<file path="src/rtl/uart_rx_cfg.sv">
// Parametrised UART receiver: 2-flop synchroniser, oversampled start validation,
// LSB-first data, optional parity, 1/2 stop bits. Define UART_RX_MAJORITY_VOTE_EN for 3-sample voting.
module uart_rx_cfg #(
  parameter int unsigned DATA_BITS = 8,
  parameter int unsigned OVS       = 8,
  parameter int unsigned PARITY    = 1,
  parameter int unsigned STOP_BITS = 1
) (
  input  logic                 clk,
  input  logic                 rst_n,
  input  logic                 tick_i,
  input  logic                 rx_i,
  input  logic                 full_i,
  output logic                 we_o,
  output logic [DATA_BITS-1:0] data_o,
  output logic                 parity_err_o,
  output logic                 frame_err_o,
  output logic                 overrun_o,
  output logic                 busy_o
);

  localparam int unsigned CW = $clog2(OVS);
  localparam int unsigned BW = $clog2(DATA_BITS + 1);
  localparam logic [CW-1:0] CNT_LAST = CW'(OVS - 1);
  localparam logic [BW-1:0] BIT_LAST = BW'(DATA_BITS);
  localparam logic [BW-1:0] STOP_LAST = BW'(STOP_BITS - 1);

`ifdef UART_RX_MAJORITY_VOTE_EN
  localparam logic [CW-1:0] CNT_DEC = CW'(OVS / 2);
  localparam logic [CW-1:0] CNT_V0  = CW'(OVS / 2 - 2);
  localparam logic [CW-1:0] CNT_V1  = CW'(OVS / 2 - 1);
`else
  localparam logic [CW-1:0] CNT_DEC   = CNT_LAST;
  localparam logic [CW-1:0] CNT_START = CW'(OVS / 2 - 1);
`endif

  typedef enum logic [2:0] {
    S_IDLE,
    S_START,
    S_DATA,
    S_PARITY,
    S_STOP,
    S_BREAK
  } state_t;

  state_t               state_q, state_d;
  logic [CW-1:0]        cnt_q, cnt_d;
  logic [BW-1:0]        bitn_q, bitn_d;
  logic [DATA_BITS-1:0] shift_q, shift_d;
  logic [DATA_BITS-1:0] data_q, data_d;
  logic                 par_q, par_d;
  logic                 stop_err_q, stop_err_d;
  logic                 we_q, we_d;
  logic                 perr_q, perr_d;
  logic                 ferr_q, ferr_d;
  logic                 ovr_q, ovr_d;
  logic                 sync1_q, sync2_q;
  logic                 rx_s;
  logic                 samp;
  logic                 par_bad;
  logic                 frame_bad;

  assign rx_s = sync2_q;

`ifdef UART_RX_MAJORITY_VOTE_EN
  logic [1:0] vote_q, vote_d;

  assign samp = (vote_q[0] & vote_q[1]) | (vote_q[0] & rx_s) | (vote_q[1] & rx_s);
`else
  assign samp = rx_s;
`endif

  always_comb begin
    if (PARITY == 1)      par_bad = ((^shift_q) ^ par_q) != 1'b1;
    else if (PARITY == 2) par_bad = ((^shift_q) ^ par_q) != 1'b0;
    else                  par_bad = 1'b0;
  end

  assign frame_bad = stop_err_q | ~samp;

  always_comb begin
    state_d    = state_q;
    cnt_d      = cnt_q;
    bitn_d     = bitn_q;
    shift_d    = shift_q;
    data_d     = data_q;
    par_d      = par_q;
    stop_err_d = stop_err_q;
    we_d       = 1'b0;
    perr_d     = 1'b0;
    ferr_d     = 1'b0;
    ovr_d      = 1'b0;
`ifdef UART_RX_MAJORITY_VOTE_EN
    vote_d     = vote_q;
`endif
    if (tick_i) begin
      cnt_d = (cnt_q == CNT_LAST) ? '0 : cnt_q + 1'b1;
`ifdef UART_RX_MAJORITY_VOTE_EN
      if (cnt_q == CNT_V0) vote_d[0] = rx_s;
      if (cnt_q == CNT_V1) vote_d[1] = rx_s;
`endif
      case (state_q)
        S_IDLE: begin
          cnt_d      = '0;
          bitn_d     = '0;
          stop_err_d = 1'b0;
          if (!rx_s) state_d = S_START;
        end
        S_START: begin
`ifdef UART_RX_MAJORITY_VOTE_EN
          // Vote ends past mid-bit; the start bit runs its full period so later windows stay bit-aligned.
          if (cnt_q == CNT_DEC && samp) begin
            state_d = S_IDLE;
            cnt_d   = '0;
          end else if (cnt_q == CNT_LAST) begin
            state_d = S_DATA;
          end
`else
          if (cnt_q == CNT_START) begin
            cnt_d   = '0;
            state_d = rx_s ? S_IDLE : S_DATA;
          end
`endif
        end
        S_DATA: begin
          if (cnt_q == CNT_DEC) begin
            shift_d = {samp, shift_q[DATA_BITS-1:1]};
            bitn_d  = bitn_q + 1'b1;
          end
          if (cnt_q == CNT_LAST && bitn_d == BIT_LAST) begin
            bitn_d  = '0;
            state_d = (PARITY != 0) ? S_PARITY : S_STOP;
          end
        end
        S_PARITY: begin
          if (cnt_q == CNT_DEC)  par_d   = samp;
          if (cnt_q == CNT_LAST) state_d = S_STOP;
        end
        S_STOP: begin
          if (cnt_q == CNT_DEC) begin
            if (bitn_q == STOP_LAST) begin
              cnt_d  = '0;
              bitn_d = '0;
              if (frame_bad) begin
                ferr_d  = 1'b1;
                state_d = S_BREAK;
              end else if (par_bad) begin
                perr_d  = 1'b1;
                state_d = S_IDLE;
              end else if (full_i) begin
                ovr_d   = 1'b1;
                state_d = S_IDLE;
              end else begin
                we_d    = 1'b1;
                data_d  = shift_q;
                state_d = S_IDLE;
              end
            end else begin
              stop_err_d = frame_bad;
              bitn_d     = bitn_q + 1'b1;
            end
          end
        end
        S_BREAK: begin
          cnt_d = '0;
          if (rx_s) state_d = S_IDLE;
        end
        default: begin
          state_d = S_IDLE;
          cnt_d   = '0;
        end
      endcase
    end
  end

  always_ff @(posedge clk or negedge rst_n) begin
    if (!rst_n) begin
      sync1_q    <= 1'b1;
      sync2_q    <= 1'b1;
      state_q    <= S_IDLE;
      cnt_q      <= '0;
      bitn_q     <= '0;
      shift_q    <= '0;
      data_q     <= '0;
      par_q      <= 1'b0;
      stop_err_q <= 1'b0;
      we_q       <= 1'b0;
      perr_q     <= 1'b0;
      ferr_q     <= 1'b0;
      ovr_q      <= 1'b0;
`ifdef UART_RX_MAJORITY_VOTE_EN
      vote_q     <= '1;
`endif
    end else begin
      sync1_q    <= rx_i;
      sync2_q    <= sync1_q;
      state_q    <= state_d;
      cnt_q      <= cnt_d;
      bitn_q     <= bitn_d;
      shift_q    <= shift_d;
      data_q     <= data_d;
      par_q      <= par_d;
      stop_err_q <= stop_err_d;
      we_q       <= we_d;
      perr_q     <= perr_d;
      ferr_q     <= ferr_d;
      ovr_q      <= ovr_d;
`ifdef UART_RX_MAJORITY_VOTE_EN
      vote_q     <= vote_d;
`endif
    end
  end

  assign we_o         = we_q;
  assign data_o       = data_q;
  assign parity_err_o = perr_q;
  assign frame_err_o  = ferr_q;
  assign overrun_o    = ovr_q;
  assign busy_o       = (state_q != S_IDLE);

endmodule

</file>
<file path="config.mk">
export PLATFORM = ihp-sg13g2
export DESIGN_NAME = uart_rx_cfg
export DESIGN_NICKNAME = d
export VERILOG_FILES = /design/src/rtl/uart_rx_cfg.sv
export SDC_FILE = /design/constraint.sdc
export NUM_CORES = 1
export LEC_CHECK = 0
export BUFFER_PORTS_ARGS = -buffer_cell sg13g2_buf_2
export CELL_PAD_IN_SITES_DETAIL_PLACEMENT = 1
export CELL_PAD_IN_SITES_GLOBAL_PLACEMENT = 2
export CORE_UTILIZATION = 44
export DETAILED_ROUTE_END_ITERATION = 6
export GPL_TIMING_DRIVEN = 0
export PLACE_DENSITY_LB_ADDON = 0.1
export RECOVER_POWER = 50
export SYNTH_ARGS = -nofsm -noshare
export SYNTH_HDL_FRONTEND = slang
export SYNTH_SLANG_ARGS = --single-unit
export TNS_END_PERCENT = 10
</file>
<file path="constraint.sdc">
create_clock -name clk -period 2.35 [get_ports clk]
set_clock_uncertainty 0.1 [all_clocks]
set_input_delay 0.47 -clock clk [delete_from_list [all_inputs] [get_ports clk]]
set_output_delay 0.47 -clock clk [all_outputs]
set_load 0.02 [all_outputs]
</file>
==> impl_metrics.toml, run 1 <==
[global_route]
track_usage_pct = 6.090
grt_pass1_vias = 1400
grt_start_max_net_pins = 9
gr-total-overflow = 0
antenna_found_initial = 0
grt_pass1_wl_mm = 9.324

[clocking]
clkTransAtPathRegs_ns = 0.04
numCtsBuffers = 9
worstSkewPairLatency_ns = 0.22
max-clock-path-buffers = 2
clock-sinks = 34
cts-hold-fix-buffers = 0
cts_setup_buffers = 0
htreeDepth = 3
cts_tree = "built"
clockRootBuffer = "buf_4"
cts_resized = 0

[setup_path]
cp_common_cell = "mux2_1"
worstSetupEndpointType = "register"
path_cells = "buf_8, buf_1, and4_2, nand4_1, or4_1, mux2_1, buf_4, mux2_1"
cp_slowest_cell = "and4_2"
critical_path_class = "input port to register"
path_buf_inv = 3
cp_top_family = "simple AND/OR/NAND/NOR gates"
critPathMaxFanout = 8
cp-start-kind = "input port"
worstPathArrival_ns = 1.72
cpPeakStageDelay_ns = 0.27
worst_ep_required_time_ns = 2.35

[timing]
fin_setup_tns_ns = 0
drv_fanout = 0
setup_viol = 0
timing.final.crit_share_pct = 73.30
rsz0062_at_grt = "false"
timing.final.crit_period_ns = 1.723
max_freq_mhz = 580.5
slew_viol_final = 0
slew_headroom_pct = 90.58
finalHoldViolCount = 0
worst_slew_pin_slew_ns = 0.2361

[floorplanning]
core-area_mm2 = 0.006985
fp-row-count = 22
pin_count = 18
tap_cells = 0
die_w_um = 119.6
dieArea_mm2 = 0.01430
start_util_pct = 45.06
die_h_um = 119.6

[routing]
wl_metal3_mm = 2.160
first_iter_violations = 118
wl_metal4_um = 125
routed_via_density = 6.195
wire_per_inst_um = 27.23
drtPass1Iterations = 4
wl_mm = 5.719
drt.antenna.violating_nets = 0
wl_metal2_mm = 3.434
drc = 0
vias = 1301

[synthesis]
synth.cell_area_mm2 = 0.003148
yosysWarnings = 1
syn-instance-count = 168
syn-mean-instance-area_um2 = 18.74
synth_cell_type_count = 31
synth_seq_area_share_pct = 52.91
yosys_register_bits = 34
syn_nets = 173

[final_layout]
diodes = 0
layout-drive-gt1-share_pct = 8.571
nets = 211
nFillCells = 468
area.sequential_mm2 = 0.001666
area_delta_synth_final_pct = 11.59
multi_input_area_mm2 = 0.001350

[power_and_ir_drop]
switching_share_pct = 26.99
p_int_uw = 1285
max-vdd-ir-drop_v = 0.004353
clock_power_share_pct = 16.5
p_comb_share_pct = 28.3
p_sw_uw = 475.1
p_seq_share_pct = 55.2
finalPower_uw = 1760
p_per_area_mw_per_mm2 = 501.1
p_leak_uw = 0.2143

[flow_run]
drv_cap = 0

[outcome]
status = "finished clean"

[hold_path]
holdCritPathClass = "register to register"

[placement]
portBuffers = 16
dpl.hpwl_mm = 4.272
gp_congestion = 0.4471
==> final cells by class <==
class / instances / area share, %
multi-input cells: 117 / 38.43
clock buffers: 9 / 3.719
plain buffers: 8 / 2.376
inverters: 9 / 1.395
clock inverters: 6 / 0.9298
repair buffers: 27 / 5.733
flip-flops and latches: 34 / 47.42
==> kinds of logic (layout without fill, tap and decap cells) <==
group | count (synthesis) | in the layout | share of synthesized area [%]
and+or+nand+nor | 58 | 58 | 17.69
xor gates and xnor gates | 9 | 9 | 4.150
DFF | 34 | 34 | 52.91
AOI/OAI and AO/OA | 29 | 29 | 8.933
muxes | 21 | 21 | 12.10
buffers and inverters | 17 | 59 | 4.208
==> sequential cells by signal, indices dropped and copies added (netlist names) <==
signal        count
data_o            8
shift_q           8
bitn_q            4
cnt_q             3
state_q           3
frame_err_o       1
overrun_o         1
par_q             1
parity_err_o      1
rx_s              1
stop_err_q        1
sync1_q           1
we_o              1
==> synth_stat cells <==
master,instances,area share (%)
nor2b_1,4,1.2
mux2_1,21,12
and3_1,2,0.81
buf_8,1,0.75
nand2b_1,3,0.86
nand2_1,9,2.1
buf_2,1,0.29
dfrbpq_1,34,53
nor3_1,5,1.4
a221oi_1,1,0.46
nor2_1,8,1.8
or4_1,1,0.46
nand4_1,5,1.7
nor2_2,1,0.35
or2_1,1,0.29
buf_4,1,0.46
nor4_1,1,0.35
a21oi_1,11,3.2
buf_1,5,1.2
nor4_2,1,0.69
and4_2,1,0.52
a22oi_1,1,0.34
o21ai_1,13,3.7
xnor2_1,8,3.7
inv_1,9,1.6
xor2_1,1,0.46
nand3_1,8,2.3
nand3b_1,3,1.2
and2_1,4,1.2
and4_1,1,0.46
a21o_1,3,1.2
==> worst register-to-register path, stage by stage, from the launching register on <==
cell	delay, ns
dfrbpq_1	0.19
buf_1	0.15
and4_2	0.26
nand4_1	0.16
or4_1	0.21
mux2_1	0.12
buf_4	0.11
mux2_1	0.16
==> metal layers <==
metal / track usage (%) / up-vias / share of wire (%)
Metal1: - / 700 / -
Metal2: 17.38 / 584 / 60
Metal3: 8.107 / 17 / 38
Metal4: 0.06711 / 0 / 2.2
Metal5: 0 / - / 0
==> path summary, 6_finish.rpt <==
| check | startpoint | endpoint | slack (ns) | depth (start not counted) |
|---|---|---|---|---|
| setup reg to reg | cnt_q[1]$_DFFE_PN0P_ | data_o[7]$_DFFE_PN0P_ | 0.76 | 7 |
| max in group asynchronous | rst_n | data_o[7]$_DFFE_PN0P_ | 1.08 | 4 |
| setup / recovery | tick_i | data_o[7]$_DFFE_PN0P_ | 0.63 | 8 |
| hold reg to reg | sync1_q$_DFF_PN1_ | rx_s$_DFF_PN1_ | 0.1 | 0 |
| hold / removal | sync1_q$_DFF_PN1_ | rx_s$_DFF_PN1_ | 0.1 | 0 |
| min in group asynchronous | rst_n | bitn_q[2]$_DFFE_PN0P_ | 0.53 | 2 |
==> cells in the final DEF, fill, tap and decap left out <==
cell	instances
a21o_1	3
a21oi_1	11
a221oi_1	1
a22oi_1	1
and2_1	4
and3_1	2
and4_1	1
and4_2	1
buf_1	29
buf_2	4
buf_4	10
buf_8	1
dfrbpq_1	34
inv_1	15
mux2_1	21
nand2_1	9
nand2b_1	3
nand3_1	8
nand3b_1	3
nand4_1	5
nor2_1	8
nor2_2	1
nor2b_1	4
nor3_1	5
nor4_1	1
nor4_2	1
o21ai_1	13
or2_1	1
or4_1	1
xnor2_1	8
xor2_1	1
==> power by group through the flow <==
stage | combinational [uW] | sequential, uW | clock, uW
after floorplan | 372 | 968 | 0
after CTS | 500 | 972 | 299
final | 498 | 971 | 291
after global routing | 550 | 980 | 330
after detailed placement | 498 | 980 | 0
after global placement | 453 | 986 | 0
==> through the flow <==
step	area, um^2	hold slack (ns)	util (%)	instances	worst slack [ns]
detailed placement	3373	0.08995	48.29	195	0.4038
CTS	3536	0.1001	50.62	210	0.6136
finish	3513	0.09747	50.29	210	0.6274
global placement	3293	0.08626	47.14	184	0.6159
global route	3513	0.1090	50.29	210	0.5165
floorplan	3148	0.08358	-	168	0.7321
Note: power is estimated with default switching activity, not from simulation.
==> inputs of run 2 (changes only) <==
Settings changed: CORE_UTILIZATION 44 to 40.
Clock period 2.35 ns to 1.7 ns, I/O delays scaled along.
==> run 2 against run 1 <==
Effect of this change: critical path type unchanged; cell count unchanged; die area up 7.0%; sequential cell count unchanged; core utilization fell by 4.4 points.
==> impl_metrics.toml, run 2 (synthesis gave the netlist of run 1 again) <==
[placement]
dpl.hpwl_mm = 4.250
gp_congestion = 0.4602
placed_cells = 195
dp_slack_ns = -0.09694
portBuffers = 16
dpl-instance-area_mm2 = 0.003373

[routing]
routed_via_density = 6.314
top_layer_used = "Metal4"
wl_metal2_mm = 3.199
wl_metal3_mm = 2.268
wl_metal4_um = 134
drtPass1Iterations = 4
wl_mm = 5.603
wire_per_inst_um = 26.68
drc = 0
drt.antenna.violating_nets = 0
first_iter_violations = 98
vias = 1326

[setup_path]
critPathMaxFanout = 8
worstPathArrival_ns = 1.57
cp-start-kind = "input port"
worst_ep_required_time_ns = 1.70
worstSetupEndpointType = "register"
critical_path_class = "input port to register"

[floorplanning]
pin_count = 18
tap_cells = 0
die_w_um = 123.7
die_h_um = 123.7
dieArea_mm2 = 0.01530
core-area_mm2 = 0.007679
start_util_pct = 41.00
fp-row-count = 23

[final_layout]
fin_cells = 210
layout-drive-gt1-share_pct = 10.48
final_common_cell = "dfrbpq_1"
diodes = 0
layout_common_cells = "dfrbpq_1, buf_1, mux2_1, inv_1, o21ai_1"
nets = 211
final_area_mm2 = 0.003520
area_delta_synth_final_pct = 11.82

[timing]
timing.final.crit_share_pct = 92.24
rsz0062_at_grt = "false"
timing.final.crit_period_ns = 1.568
max_freq_mhz = 637.7
drv_fanout = 0
slew_headroom_pct = 90.60
worst_slew_pin_slew_ns = 0.2357
finalHoldViolCount = 0
setup_ws_ns = 0.1320
slew_viol_final = 0
setup_viol = 0

[global_route]
gr-total-overflow = 0
grt_start_max_net_pins = 9
track_usage_pct = 5.571
antenna_found_initial = 0
grt_pass1_vias = 1430
grt_pass1_wl_mm = 9.381

[clocking]
cts_tree = "built"
numCtsBuffers = 9
max-clock-path-buffers = 2
clkTransAtPathRegs_ns = 0.04
cts-hold-fix-buffers = 0
clock-sinks = 34
cts_setup_buffers = 0
htreeDepth = 3
clockRootBuffer = "buf_4"
worstSkewPairLatency_ns = 0.22

[power_and_ir_drop]
p_per_area_mw_per_mm2 = 689.7
p_leak_uw = 0.2574
max-vdd-ir-drop_v = 0.002379

[outcome]
status = "finished clean"

[hold_path]
holdCritPathClass = "register to register"

[flow_run]
drv_cap = 0
run 2: cell count changes in the layout (fill, tap and decap cells not counted):
| cell | previous run | this run |
|---|---|---|
| buf_1 | 29 | 25 |
| buf_2 | 4 | 8 |
run 2: final timing paths:
path                       depth (start not counted)                    from  slack [ns]                     to
min reg2reg                                        0       sync1_q$_DFF_PN1_         0.1         rx_s$_DFF_PN1_
min in group asynchronous                          2                   rst_n        0.43  bitn_q[3]$_DFFE_PN0P_
max reg2reg                                        8  state_q[0]$_DFFE_PN0P_        0.15  data_o[6]$_DFFE_PN0P_
min                                                0       sync1_q$_DFF_PN1_         0.1         rx_s$_DFF_PN1_
max in group asynchronous                          3                   rst_n        0.75    overrun_o$_DFF_PN0_
max                                                8                  tick_i        0.13  data_o[6]$_DFFE_PN0P_
run 2: power breakdown:
| part | switching, uW | internal, uW |
|---|---|---|
| clock network | 196 | 204 |
| registers | 82.1 | 1260 |
| logic | 371 | 316 |
| total | 649 | 1780 |
run 2: stage by stage:
step                      util, %  power [uW]  hold slack, ns  TNS, ns
after floorplan                 -        1853         0.08358        0
after global placement      42.89        1994         0.08625        0
after detailed placement    43.93        2046         0.08716  -0.7276
after CTS                   46.05        2453         0.09789        0
after global routing        45.84        2582          0.1002        0
final                       45.84        2428         0.09640        0
run 2: area by class of cell:
class / instances / area (um^2)
clock inverter: 6 / 32.66
fill: 524 / 4159
clock buffer: 9 / 130.6
multi-input combinational: 117 / 1350
inverter: 9 / 48.99
buffer: 8 / 83.46
sequential: 34 / 1666
timing repair buffer: 27 / 208.7
run 2: what timing repair did:
item	CTS	global route
endpoints found under the hold margin	0	0
resized for setup	0	1
endpoints found under the setup margin	0	1
run 2: critical path: stages:
cell     delay (ns)
buf_8          0.05
buf_1          0.16
and4_2         0.28
nand4_1        0.16
or4_1          0.21
mux2_1         0.12
buf_4          0.11
mux2_1         0.14
run 2: per-layer routing:
metal	track usage, %	vias up
Metal1	-	703
Metal3	7.731	22
Metal4	0.06150	0
Metal5	0	-
Metal2	15.56	601
==> inputs of run 3 (changes only) <==
Settings changed: BUFFER_PORTS_ARGS -buffer_cell sg13g2_buf_2 to not set, CORE_UTILIZATION 40 to 28, DONT_BUFFER_PORTS set to 1, MAX_ROUTING_LAYER set to Metal4.
==> run 3 against run 2 <==
Effect of this change: sequential share of layout area rose by 2.2 points; largest cell class unchanged; critical path depth did not move; routed wire length rose by 0.48%; setup slack got worse by 0.036 ns; via count fell by 4.8%; global-route usage rose by 0.58 points; non-clock buffer count fell by 21; worst hold slack got worse by 0.038 ns.
==> impl_metrics.toml, run 3 (synthesis gave the netlist of run 1 again) <==
[outcome]
status = "finished clean"

[clocking]
worstSkewPairLatency_ns = 0.23
cts_tree = "built"
cts_setup_buffers = 0
clock-sinks = 34
clockRootBuffer = "buf_4"
numCtsBuffers = 9
max-clock-path-buffers = 2
htreeDepth = 3
cts_resized = 0
clkTransAtPathRegs_ns = 0.04
cts-hold-fix-buffers = 0

[setup_path]
critPathMaxFanout = 8
worstPathArrival_ns = 1.61
critical_path_class = "register to register"
worst_ep_required_time_ns = 1.71
worstSetupEndpointType = "register"
cp-start-kind = "register"

[timing]
rsz0062_at_grt = "true"
drv_fanout = 0
slew_headroom_pct = 90.03
worst_slew_pin_slew_ns = 0.2500
timing.final.crit_share_pct = 94.34
timing.final.crit_period_ns = 1.604
finalHoldViolCount = 0
setup_viol = 0
max_freq_mhz = 623.5
slew_viol_final = 0

[floorplanning]
die_h_um = 141.0
core-area_mm2 = 0.01078
dieArea_mm2 = 0.01989
start_util_pct = 29.21
fp-row-count = 27
tap_cells = 0
die_w_um = 141.0
pin_count = 18

[final_layout]
area_delta_synth_final_pct = 6.859
diodes = 0
nets = 190
final_area_mm2 = 0.003364
layout-drive-gt1-share_pct = 8.995
fin_util_pct = 31.21
layout_common_cells = "dfrbpq_1, mux2_1, inv_1, o21ai_1, a21oi_1"
final_common_cell = "dfrbpq_1"
nFillCells = 772

[global_route]
gr-total-overflow = 0
grt_start_max_net_pins = 35
grt_pass1_vias = 1431
track_usage_pct = 6.151
grt_pass1_wl_mm = 9.396
antenna_found_initial = 0

[routing]
wl_metal3_mm = 2.726
drc = 0
top_layer_used = "Metal4"
first_iter_violations = 52
wl_metal4_um = 50
wire_per_inst_um = 29.79
drt.antenna.violating_nets = 0
routed_via_density = 6.683
wl_metal2_mm = 2.853
vias = 1263
wl_mm = 5.630
drtPass1Iterations = 4

[power_and_ir_drop]
p_leak_uw = 0.4588
p_per_area_mw_per_mm2 = 721.4
max-vdd-ir-drop_v = 0.002910

[placement]
gp_congestion = 0.5661
portBuffers = 0
dpl-instance-area_mm2 = 0.003192
dpl.hpwl_mm = 4.020

[hold_path]
holdCritPathClass = "input port to register"

[flow_run]
drv_cap = 0
## run 3: worst paths after layout
path,from,endpoint,slack [ns],depth (start not counted)
max,state_q[0]$_DFFE_PN0P_,data_o[7]$_DFFE_PN0P_,0.1,8
min in group asynchronous,rst_n,shift_q[2]$_DFFE_PN0P_,0.11,0
max reg2reg,state_q[0]$_DFFE_PN0P_,data_o[7]$_DFFE_PN0P_,0.1,8
min reg2reg,sync1_q$_DFF_PN1_,rx_s$_DFF_PN1_,0.10,0
min,rx_i,sync1_q$_DFF_PN1_,0.06,1
max in group asynchronous,rst_n,state_q[0]$_DFFE_PN0P_,1.35,0
## run 3: final cells by class
class	count	area (um^2)	area share, %
buffer	8	83.46	2.481
clock buffer	9	130.6	3.883
clock inverter	6	32.66	0.9709
inverter	9	48.99	1.456
multi-input combinational	117	1357	40.35
sequential	34	1666	49.51
timing repair buffer	6	45.36	1.348
## run 3: critical path, stage by stage, from the launching register on
cell and delay (ns):
dfrbpq_1 0.17, buf_2 0.07, buf_1 0.16, nor2_2 0.22
nand4_1 0.18, or4_1 0.21, mux2_1 0.12, buf_4 0.11
mux2_1 0.14
## run 3: through the flow
stage	std cells	power [uW]	hold slack, ns	setup TNS, ns	worst slack, ns
6_report	189	2427	0.05838	0	0.09620
3_3_place_gp	168	1999	0.08532	0	0.06639
5_1_grt	189	2585	0.03025	-0.004762	-0.004762
3_5_place_dp	174	2028	0.08477	-0.8703	-0.1136
4_1_cts	189	2447	0.04497	0	0.08180
2_1_floorplan	168	1853	0.08358	0	0.2121
## run 3: layer usage
layer / track usage (%) / vias to the layer above
Metal3: 7.555 / 8
Metal5: - / -
Metal2: 10.47 / 596
Metal4: 0 / 0
Metal1: - / 659
## run 3: where the power goes
group	switching (uW)	total [uW]	internal (uW)
sequential	86.7	1350	1260
combinational	360	671	312
clock	205	410	204
total	652	2430	1770
